==> config.mk <==
export PLATFORM = asap7
export DESIGN_NAME = conv_row_sequencer
export DESIGN_NICKNAME = d
export VERILOG_FILES = /design/src/rtl/conv_row_sequencer.sv
export SDC_FILE = /design/constraint.sdc
export NUM_CORES = 1
export LEC_CHECK = 0
export BUFFER_PORTS_ARGS = -buffer_cell BUFx2_ASAP7_75t_R
export CAP_MARGIN = 0
export CORE_ASPECT_RATIO = 0.6
export CORE_UTILIZATION = 35
export CORNER = TC
export CTS_CLUSTER_DIAMETER = 25
export DETAILED_ROUTE_END_ITERATION = 7
export GPL_TIMING_DRIVEN = 0
export PLACE_DENSITY_LB_ADDON = 0.08
export SLEW_MARGIN = 20
export SYNTH_ARGS = -nofsm -noshare
export SYNTH_HDL_FRONTEND = slang
export SYNTH_SLANG_ARGS = --single-unit
==> constraint.sdc <==
# times in ps, capacitances in fF
create_clock -name clk -period 2000 [get_ports clk]
set_clock_uncertainty 10 [all_clocks]
set_input_delay 100 -clock clk [delete_from_list [all_inputs] [get_ports clk]]
set_output_delay 100 -clock clk [all_outputs]
set_load 2 [all_outputs]
==> src/rtl/conv_row_sequencer.sv <==
// Single PE-row 1-D convolution sequencer: loads a filter and an ifmap row, MACs one tap per cycle,
// emits one psum per window and forwards the row downstream. Optional ZERO_SKIP_EN skips all-zero windows.
module conv_row_sequencer #(
    parameter int IFMAP_LENGTH  = 25,
    parameter int FILTER_TAPS   = 5,
    parameter int WEIGHT_WIDTH  = 8,
    parameter int PSUM_WIDTH    = 13,
    parameter int CONVS_PER_ROW = 21,
    parameter int ROWS          = 5
) (
    input  logic                                  clk,
    input  logic                                  reset,
    input  logic                                  filter_valid,
    output logic                                  filter_ready,
    input  logic [FILTER_TAPS*WEIGHT_WIDTH-1:0]   filter_data,
    input  logic                                  ifmap_valid,
    output logic                                  ifmap_ready,
    input  logic [IFMAP_LENGTH-1:0]               ifmap_data,
    output logic                                  psum_valid,
    input  logic                                  psum_ready,
    output logic [PSUM_WIDTH-1:0]                 psum_data,
    output logic [$clog2(CONVS_PER_ROW)-1:0]      psum_conv_idx,
    output logic [$clog2(ROWS)-1:0]               psum_row_idx,
    output logic                                  fwd_valid,
    input  logic                                  fwd_ready,
    output logic [IFMAP_LENGTH-1:0]               fwd_data,
    output logic                                  busy
);
    localparam int CW = $clog2(CONVS_PER_ROW);
    localparam int RW = $clog2(ROWS);
    localparam int TW = $clog2(FILTER_TAPS);
    localparam int PW = $clog2(IFMAP_LENGTH);

    typedef enum logic [2:0] {IDLE, WAIT_IFMAP, MAC, EMIT, FWD} state_t;

    state_t                                   state;
    logic                                     filterLoaded;
    logic [FILTER_TAPS-1:0][WEIGHT_WIDTH-1:0] weights;
    logic [IFMAP_LENGTH-1:0]                  ifmapRow;
    logic [CW-1:0]                            convIdx;
    logic [TW-1:0]                            tap;
    logic [RW-1:0]                            rowIdx;
    logic [PSUM_WIDTH-1:0]                    acc;
    logic                                     filterReady, ifmapReady, psumValid, fwdValid;

    logic                                     filterAcc, ifmapAcc;
    logic [PW-1:0]                            pos;
    logic [PSUM_WIDTH-1:0]                    term;

    assign filterAcc = filter_valid && filterReady;
    assign ifmapAcc  = ifmap_valid && ifmapReady;
    assign pos       = PW'(convIdx) + PW'(tap);
    assign term      = ifmapRow[pos] ? PSUM_WIDTH'(weights[tap]) : '0;

`ifdef ZERO_SKIP_EN
    logic windowZero;
    assign windowZero = (ifmapRow[convIdx +: FILTER_TAPS] == '0);
`endif

    always_ff @(posedge clk or posedge reset) begin
        if (reset) begin
            state        <= IDLE;
            filterLoaded <= 1'b0;
            weights      <= '0;
            ifmapRow     <= '0;
            convIdx      <= '0;
            tap          <= '0;
            rowIdx       <= '0;
            acc          <= '0;
            filterReady  <= 1'b0;
            ifmapReady   <= 1'b0;
            psumValid    <= 1'b0;
            fwdValid     <= 1'b0;
        end else begin
            case (state)
                IDLE: begin
                    filterReady <= 1'b1;
                    if (filterAcc) begin
                        weights      <= filter_data;
                        filterLoaded <= 1'b1;
                        ifmapReady   <= 1'b1;
                        state        <= WAIT_IFMAP;
                    end
                end
                WAIT_IFMAP: begin
                    // A filter accepted alongside the ifmap lands in the same edge, so it drives this row.
                    if (filterAcc) begin
                        weights      <= filter_data;
                        filterLoaded <= 1'b1;
                    end
                    if (ifmapAcc) begin
                        ifmapRow    <= ifmap_data;
                        convIdx     <= '0;
                        tap         <= '0;
                        acc         <= '0;
                        filterReady <= 1'b0;
                        ifmapReady  <= 1'b0;
                        state       <= MAC;
                    end else begin
                        filterReady <= 1'b1;
                        ifmapReady  <= filterLoaded || filterAcc;
                    end
                end
                MAC: begin
`ifdef ZERO_SKIP_EN
                    if (tap == '0 && windowZero) begin
                        acc       <= '0;
                        psumValid <= 1'b1;
                        state     <= EMIT;
                    end else
`endif
                    if (tap == TW'(FILTER_TAPS - 1)) begin
                        acc       <= acc + term;
                        psumValid <= 1'b1;
                        state     <= EMIT;
                    end else begin
                        acc <= acc + term;
                        tap <= tap + TW'(1);
                    end
                end
                EMIT: begin
                    if (psum_ready) begin
                        psumValid <= 1'b0;
                        if (convIdx == CW'(CONVS_PER_ROW - 1)) begin
                            fwdValid <= 1'b1;
                            state    <= FWD;
                        end else begin
                            convIdx <= convIdx + CW'(1);
                            tap     <= '0;
                            acc     <= '0;
                            state   <= MAC;
                        end
                    end
                end
                FWD: begin
                    if (fwd_ready) begin
                        fwdValid    <= 1'b0;
                        rowIdx      <= (rowIdx == RW'(ROWS - 1)) ? '0 : rowIdx + RW'(1);
                        filterReady <= 1'b1;
                        ifmapReady  <= filterLoaded;
                        state       <= WAIT_IFMAP;
                    end
                end
                default: state <= IDLE;
            endcase
        end
    end

    assign filter_ready  = filterReady;
    assign ifmap_ready   = ifmapReady;
    assign psum_valid    = psumValid;
    assign psum_data     = acc;
    assign psum_conv_idx = convIdx;
    assign psum_row_idx  = rowIdx;
    assign fwd_valid     = fwdValid;
    assign fwd_data      = ifmapRow;
    assign busy          = (state == MAC) || (state == EMIT) || (state == FWD);

endmodule

==> results of run 1 <==
-- synthesized netlist by cell type (all sizes together), types with 2 or more instances --
cell       number
OR4            17
NOR2           15
NAND2          97
AOI21          15
MAJ             4
AND3           15
OR5             3
INV            84
AO221           2
AO32            5
FA              2
OAI22           2
AND2           40
AO22            2
DFFASRHQN      97
BUF            36
AO31            3
OR2            11
OA21           83
XNOR2          14
OA222           2
NAND3           2
OAI21          14
AND4           10
OA211          21
AO21           24
OR3            19
-- flip-flops by register name, summed over array words and instances, names as in the netlist --
name	count
ifmap_ready	1
fwd_valid	1
tap	3
state	3
weights	40
filterLoaded	1
psum_data	13
psum_row_idx	3
fwd_data	25
psum_conv_idx	5
psum_valid	1
filter_ready	1
-- worst paths after layout --
| path | to | cells past startpoint | slack [ps] | from |
|---|---|---|---|---|
| hold / removal | state[2]$_DFFE_PP0P_ | 2 | 34 | fwd_ready |
| hold reg to reg | filterLoaded$_DFFE_PP0P_ | 1 | 46 | filterLoaded$_DFFE_PP0P_ |
| setup / recovery | psum_data[10]$_DFFE_PP0P_ | 20 | 1111 | tap[1]$_DFFE_PP0P_ |
| setup reg to reg | psum_data[10]$_DFFE_PP0P_ | 20 | 1111 | tap[1]$_DFFE_PP0P_ |
| max in group asynchronous | psum_data[6]$_DFFE_PP0P_ | 3 | 1859 | reset |
| min in group asynchronous | weights[27]$_DFFE_PP0P_ | 2 | 38 | reset |
-- per-layer routing --
layer	vias to the layer above	wire length [um]	track usage, %
M1	2521	-	-
M2	3773	982	21.8
M3	351	873	13.3
M4	85	176	2.76
M5	0	75	2.32
M6	0	0	0
M7	-	0	0
-- final cells by class --
type / instances / area [sq um] / share of cell area [%]
Multi-Input combinational cell: 430 / 44.2 / 41.7
Buffer: 36 / 3.09 / 2.91
Sequential cell: 97 / 36.8 / 34.7
Inverter: 84 / 3.72 / 3.51
Timing Repair Buffer: 123 / 9.46 / 8.92
Clock inverter: 4 / 0.627 / 0.591
Tie cell: 97 / 4.24 / 4.00
Tap cell: 90 / 2.62 / 2.47
Clock buffer: 12 / 1.34 / 1.26
-- worst register-to-register path, stage by stage, from the launching register on --
cell and delay (ps):
DFFASRHQNx1 70, BUFx6f 29, BUFx2 38, BUFx2 41, INVx1 25, FAx1 141, INVx1 60, OR4x1 49
AND4x1 27, AO22x1 43, OR3x1 40, FAx1 47, OA21x2 35, MAJx2 23, AND3x1 29, OR5x1 29
AND5x1 43, OR4x1 21, BUFx6f 22, AND4x1 32, OR3x1 18
-- power breakdown --
group / leakage [nW] / switching, mW / total (mW) / internal, mW
registers: 17.8 / 0.0223 / 0.112 / 0.0893
clock network: 2.15 / 0.0208 / 0.0341 / 0.0133
logic: 56.8 / 0.142 / 0.290 / 0.149
total: 76.8 / 0.185 / 0.436 / 0.251
-- stage by stage --
stage	setup WS [ps]	cell area [sq um]	hold slack (ps)	util, %
final	1111	106	33.8	42.8
after global routing	1068	106	27.9	42.8
after CTS	1112	106	29.7	42.8
after detailed placement	1121	104	47.3	42.0
after global placement	1129	103	47.0	41.7
after floorplan	1224	92.0	43.9	-
-- logic make-up after synthesis --
family                   count (synthesis)
AND/OR/NAND/NOR                        230
adder cells (fa/ha/maj)                  6
other                                    1
AO/OA/AOI/OAI                          179
buffers and inverters                  120
flip-flops                              97
XOR/XNOR                                15
==> reports/metrics.cfg, run 1 <==
[clock_network]
post_cts_resized=0
cts_htree_levels=3
cts-root-buf=BUFx4
cts.sinks=97
clk_latency_ps=70
hold_buffers=0
ctsLongestPathBuffers=2
clk_pin_slew_ps=32
cts_tree=built
postCtsSetupRepairBufs=0
cts_buffers=9

[logic_synthesis]
synth_warnings=1
yosys_most_used_dff=DFFASRHQNx1
ys_ff_latch=97
ys_seq_area_share_pct=41.9
syn_inst=648
synth-compound-area-share_pct=22.8
syn_area_sq_um=87.8
synthXorXnorAreaFrac_pct=2.79
synth.avg_cell_area_sq_um=0.135
yosys.area_share.simple_pct=23.7
async_reset_ff_share_pct=100
netlist.area_leader.share_pct=41.9
ys_types=39
synth_area_leaders=DFFASRHQNx1 42%, NAND2x1 9.7%, OA21x2 9.7%
synth_largest_area_cell=DFFASRHQNx1
synth_comb_area_leader=simple AND/OR/NAND/NOR gates
synth-adder-area-share_pct=1.06

[routing]
vias=6730
drc=0
routed_wl_um=2110
dr.pass1.iters=5
drt_iter0_drc=112
wire_per_inst_um=2.17
vias_per_cell=6.92
postRouteAntennaNets=0

[placed_design]
dp_cells=957
gp_congestion=0.557
dp_hpwl_um=1670
port_buffers=121

[worst_setup_path]
cpPeakStageDelay_ps=141
critPathLaunchType=register
crit_required_ps=2041
endpoint_kind=register
path_class=register to register
critical_path_arrival_ps=930
path_buf_inv=6
cp_cell_sequence=BUFx6f > BUFx2 > BUFx2 > INVx1 > FAx1 > INVx1 > OR4x1 > AND4x1 > AO22x1 > OR3x1 > FAx1 > OA21x2 > MAJx2 > AND3x1 > OR5x1 > AND5x1 > OR4x1 > BUFx6f > AND4x1 > OR3x1
slowest_stage=FAx1
cp_max_fo=10
path_delay_family=simple AND/OR/NAND/NOR gates

[die]
core_area_sq_um=248
initial_core_util_pct=35.4
rows=45
ioPinCount=122
chipWidth_um=22.4
die_area_sq_um=320
die_h_um=14.3

[min_path]
hold_class=primary input to register

[layout]
n_fill_cell=1326
final_common_cell=BUFx2
final_cells=973
final_layout_size_suffix_gt1_share_pct=40.3
final_cell_mix=150 x BUFx2, 97 x NAND2x1, 97 x DFFASRHQNx1, 97 x TIEHIx1
diodes=0
finalNetCount=951
syn_to_final_growth_pct=20.8

[sta]
rsz0062_at_grt=false
period_needed_ps=889
finalMaxSlewViolations=0
worstMarginPinSlew_ps=194
slew_headroom_pct=39.3
finalSetupViolCount=0
setup_tns_ps=0
fmax_mhz=1130
hold_viol_final=0
fin_crit_sh_pct=44.4

[global_route]
grt_pass1_vias=6297
grt_pass1_wl_um=3310
grt_start_max_net_pins=39
grt_overflow=0
grt_usage_pct=8.10

[pwr]
pwr_density_cell_nw_per_um2=4110
vdd_drop_max_uv=1160
finalPower_mw=0.436
p_leak_nw=76.8

[run]
cap_violations=0

[status]
status=complete, no violations

No activity file was read; power rests on OpenSTA's default activity.
==> run 2, diff against run 1 <==
clock period = 800 ps   (was 2000 ps; I/O delays follow)
==> reports/metrics.cfg, run 2 (synthesized netlist as in run 1, its figures left out) <==
[worst_setup_path]
cpPeakStageDelay_ps=68  ; -73 ps
critPathLaunchType=register
cp_max_fo=10  ; unchanged
endpoint_kind=register
cp_cell_sequence=BUFx6f > BUFx2 > BUFx2 > INVx1 > FAx1 > XNOR2x2 > XNOR2x2 > OR4x1 > AND4x1 > AO22x1 > OR3x1 > FAx1 > BUFx3 > OA21x2 > AND4x1 > OR5x1 > AND5x1 > OR4x1 > BUFx6f > AND4x1 > OR3x1
path_buf_inv=6  ; unchanged
path_delay_family=simple AND/OR/NAND/NOR gates
path_class=register to register
slowest_stage=DFFASRHQNx1
crit_top_cell=AND4x1
r2r_setup_slack_ps=34  ; -1078 ps
crit_required_ps=842  ; -1199 ps
critical_path_arrival_ps=808  ; -122 ps

[sta]
worstMarginPinSlew_ps=112  ; -82.0 ps
period_needed_ps=766  ; -122 ps
rsz0062_at_grt=false
hold_viol_final=0  ; unchanged
finalMaxSlewViolations=0  ; unchanged
fmax_mhz=1310  ; +16%
fin_crit_sh_pct=95.8  ; +51 points
hold_slack_ps=10.7  ; -23.0 ps
fin_ws_ps=33.9  ; -1078 ps
finalSetupViolCount=0  ; unchanged
slew_headroom_pct=64.9  ; +26 points

[die]
die_area_sq_um=320  ; unchanged
rows=45  ; unchanged
core_area_sq_um=248  ; unchanged
ioPinCount=122  ; unchanged
chipWidth_um=22.4  ; unchanged
die_h_um=14.3  ; unchanged
initial_core_util_pct=35.4  ; unchanged

[layout]
diodes=0  ; unchanged
largest_register_ffs=40  ; unchanged
final_cell_mix=286 x BUFx2, 97 x NAND2x1, 97 x DFFASRHQNx1, 97 x TIEHIx1
final_common_cell=BUFx2
final_cells=1112  ; +14%
finalNetCount=1090  ; +15%
fin_area_sq_um=116  ; +9.6%
final_layout_size_suffix_gt1_share_pct=48.4  ; +8.1 points
top_register=weights
syn_to_final_growth_pct=32.4
n_fill_cell=1353  ; +2.0%

[placed_design]
dp_cells=957  ; unchanged
dp_hpwl_um=1670  ; unchanged
dp_worst_setup_slack_ps=-78.6  ; -1200 ps
port_buffers=121  ; unchanged
gp_congestion=0.557  ; unchanged
placed_area_sq_um=104  ; unchanged

[clock_network]
ctsLongestPathBuffers=2  ; unchanged
cts_buffers=9  ; unchanged
cts_htree_levels=3  ; unchanged
cts_tree=built
clk_pin_slew_ps=33  ; about the same
clk_latency_ps=70  ; about the same
cts-root-buf=BUFx4
cts.sinks=97  ; unchanged

[pwr]
combPwrFrac_pct=67.1  ; +0.5 points
switchingPower_mw=0.466  ; +150%
p_leak_nw=86.5  ; +13%
vdd_drop_max_uv=2910  ; +150%
intPower_mw=0.642  ; +160%
swShare_pct=42.1  ; -0.30 points
clock_power_share_pct=7.7  ; about the same
power_frac_seq_pct=25.2  ; -0.4 points
finalPower_mw=1.11  ; +150%
pwr_density_cell_nw_per_um2=9530  ; +130%

[global_route]
grt_usage_pct=8.37  ; +0.27 points
grt_overflow=0  ; unchanged
grt_start_max_net_pins=39  ; unchanged
grt_pass1_wl_um=3460  ; +4.4%
grt_pass1_vias=7002  ; +11%

[run]
cap_violations=0  ; unchanged

[routing]
vias=7322  ; +8.8%
route.m4.wl_um=160  ; -9.1%
wire_per_inst_um=1.95  ; -9.8%
drt-m2-wl_um=1010  ; +2.7%
postRouteAntennaNets=0  ; unchanged
drt_iter0_drc=94  ; -16%
wl_m3_um=918  ; +5.2%
vias_per_cell=6.58  ; -4.8%
drc=0  ; unchanged
routed_wl_um=2170  ; +3.1%
dr.pass1.iters=4  ; -1

[min_path]
hold_class=primary input to register

[status]
status=complete, no violations

[run 2: cell count changes in the layout (fill, tap and decap cells not counted), sizes merged]
cell | previous run | this run
BUF | 171 | 310
[run 2: worst register-to-register path: stages, from the launching register on]
cell         delay [ps]
DFFASRHQNx1          68
BUFx6f               27
BUFx2                40
BUFx2                42
INVx1                23
FAx1                 27
XNOR2x2              35
XNOR2x2              46
OR4x1                39
AND4x1               27
AO22x1               43
OR3x1                39
FAx1                 32
BUFx3                28
OA21x2               21
AND4x1               36
OR5x1                29
AND5x1               43
OR4x1                21
BUFx6f               22
AND4x1               32
OR3x1                18
[run 2: cell type report]
type                       instances  area, sq um  share of cell area, %
tie                               97         4.24                   3.65
timing repair buffer             262         19.6                   16.9
buffer                            36         3.09                   2.66
multi-input combinational        430         44.2                   38.0
clock buffer                      12         1.34                   1.15
tap                               90         2.62                   2.26
sequential                        97         36.8                   31.6
clock inverter                     4        0.627                  0.539
inverter                          84         3.72                   3.20
[run 2: final timing paths]
path	from	to	cells past startpoint
max in group asynchronous	reset	psum_data[4]$_DFFE_PP0P_	5
min in group asynchronous	reset	weights[27]$_DFFE_PP0P_	4
worst min register to register	filterLoaded$_DFFE_PP0P_	filterLoaded$_DFFE_PP0P_	1
worst max register to register	tap[1]$_DFFE_PP0P_	psum_data[10]$_DFFE_PP0P_	21
worst max-delay path	tap[1]$_DFFE_PP0P_	psum_data[10]$_DFFE_PP0P_	21
worst min-delay path	ifmap_data[19]	fwd_data[19]$_DFFE_PP0P_	4
[run 2: routing by layer]
layer / global-route usage, % / part of all wire [%] / up-vias
M1: - / - / 2799
M2: 21.9 / 46 / 4077
M3: 14.3 / 42 / 361
M4: 2.59 / 7.4 / 85
M7: 0 / 0 / -
M6: 0 / 0 / 0
M5: 2.55 / 3.9 / 0
[run 2: metrics by stage]
stage	setup TNS (ps)	util, %
after floorplan	0	-
after global placement	-353	41.7
after detailed placement	-394	42.0
after CTS	0	46.8
after global routing	0	46.9
final	0	46.9
[run 2: timing repair]
action	in CTS	in global routing
resized for setup	0	0
hold buffers	135	1
pin swaps	1	1
setup buffers	1	2
endpoints found under the hold margin	102	1
endpoints found under the setup margin	6	4
[run 2: power groups by stage]
stage / Sequential [mW] / Clock (mW) / Combinational (mW)
global route: 0.284 / 0.0912 / 0.780
global placement: 0.285 / 0 / 0.719
CTS: 0.279 / 0.0871 / 0.741
floorplan: 0.273 / 0 / 0.626
finish: 0.279 / 0.0854 / 0.744
detailed placement: 0.283 / 0 / 0.727
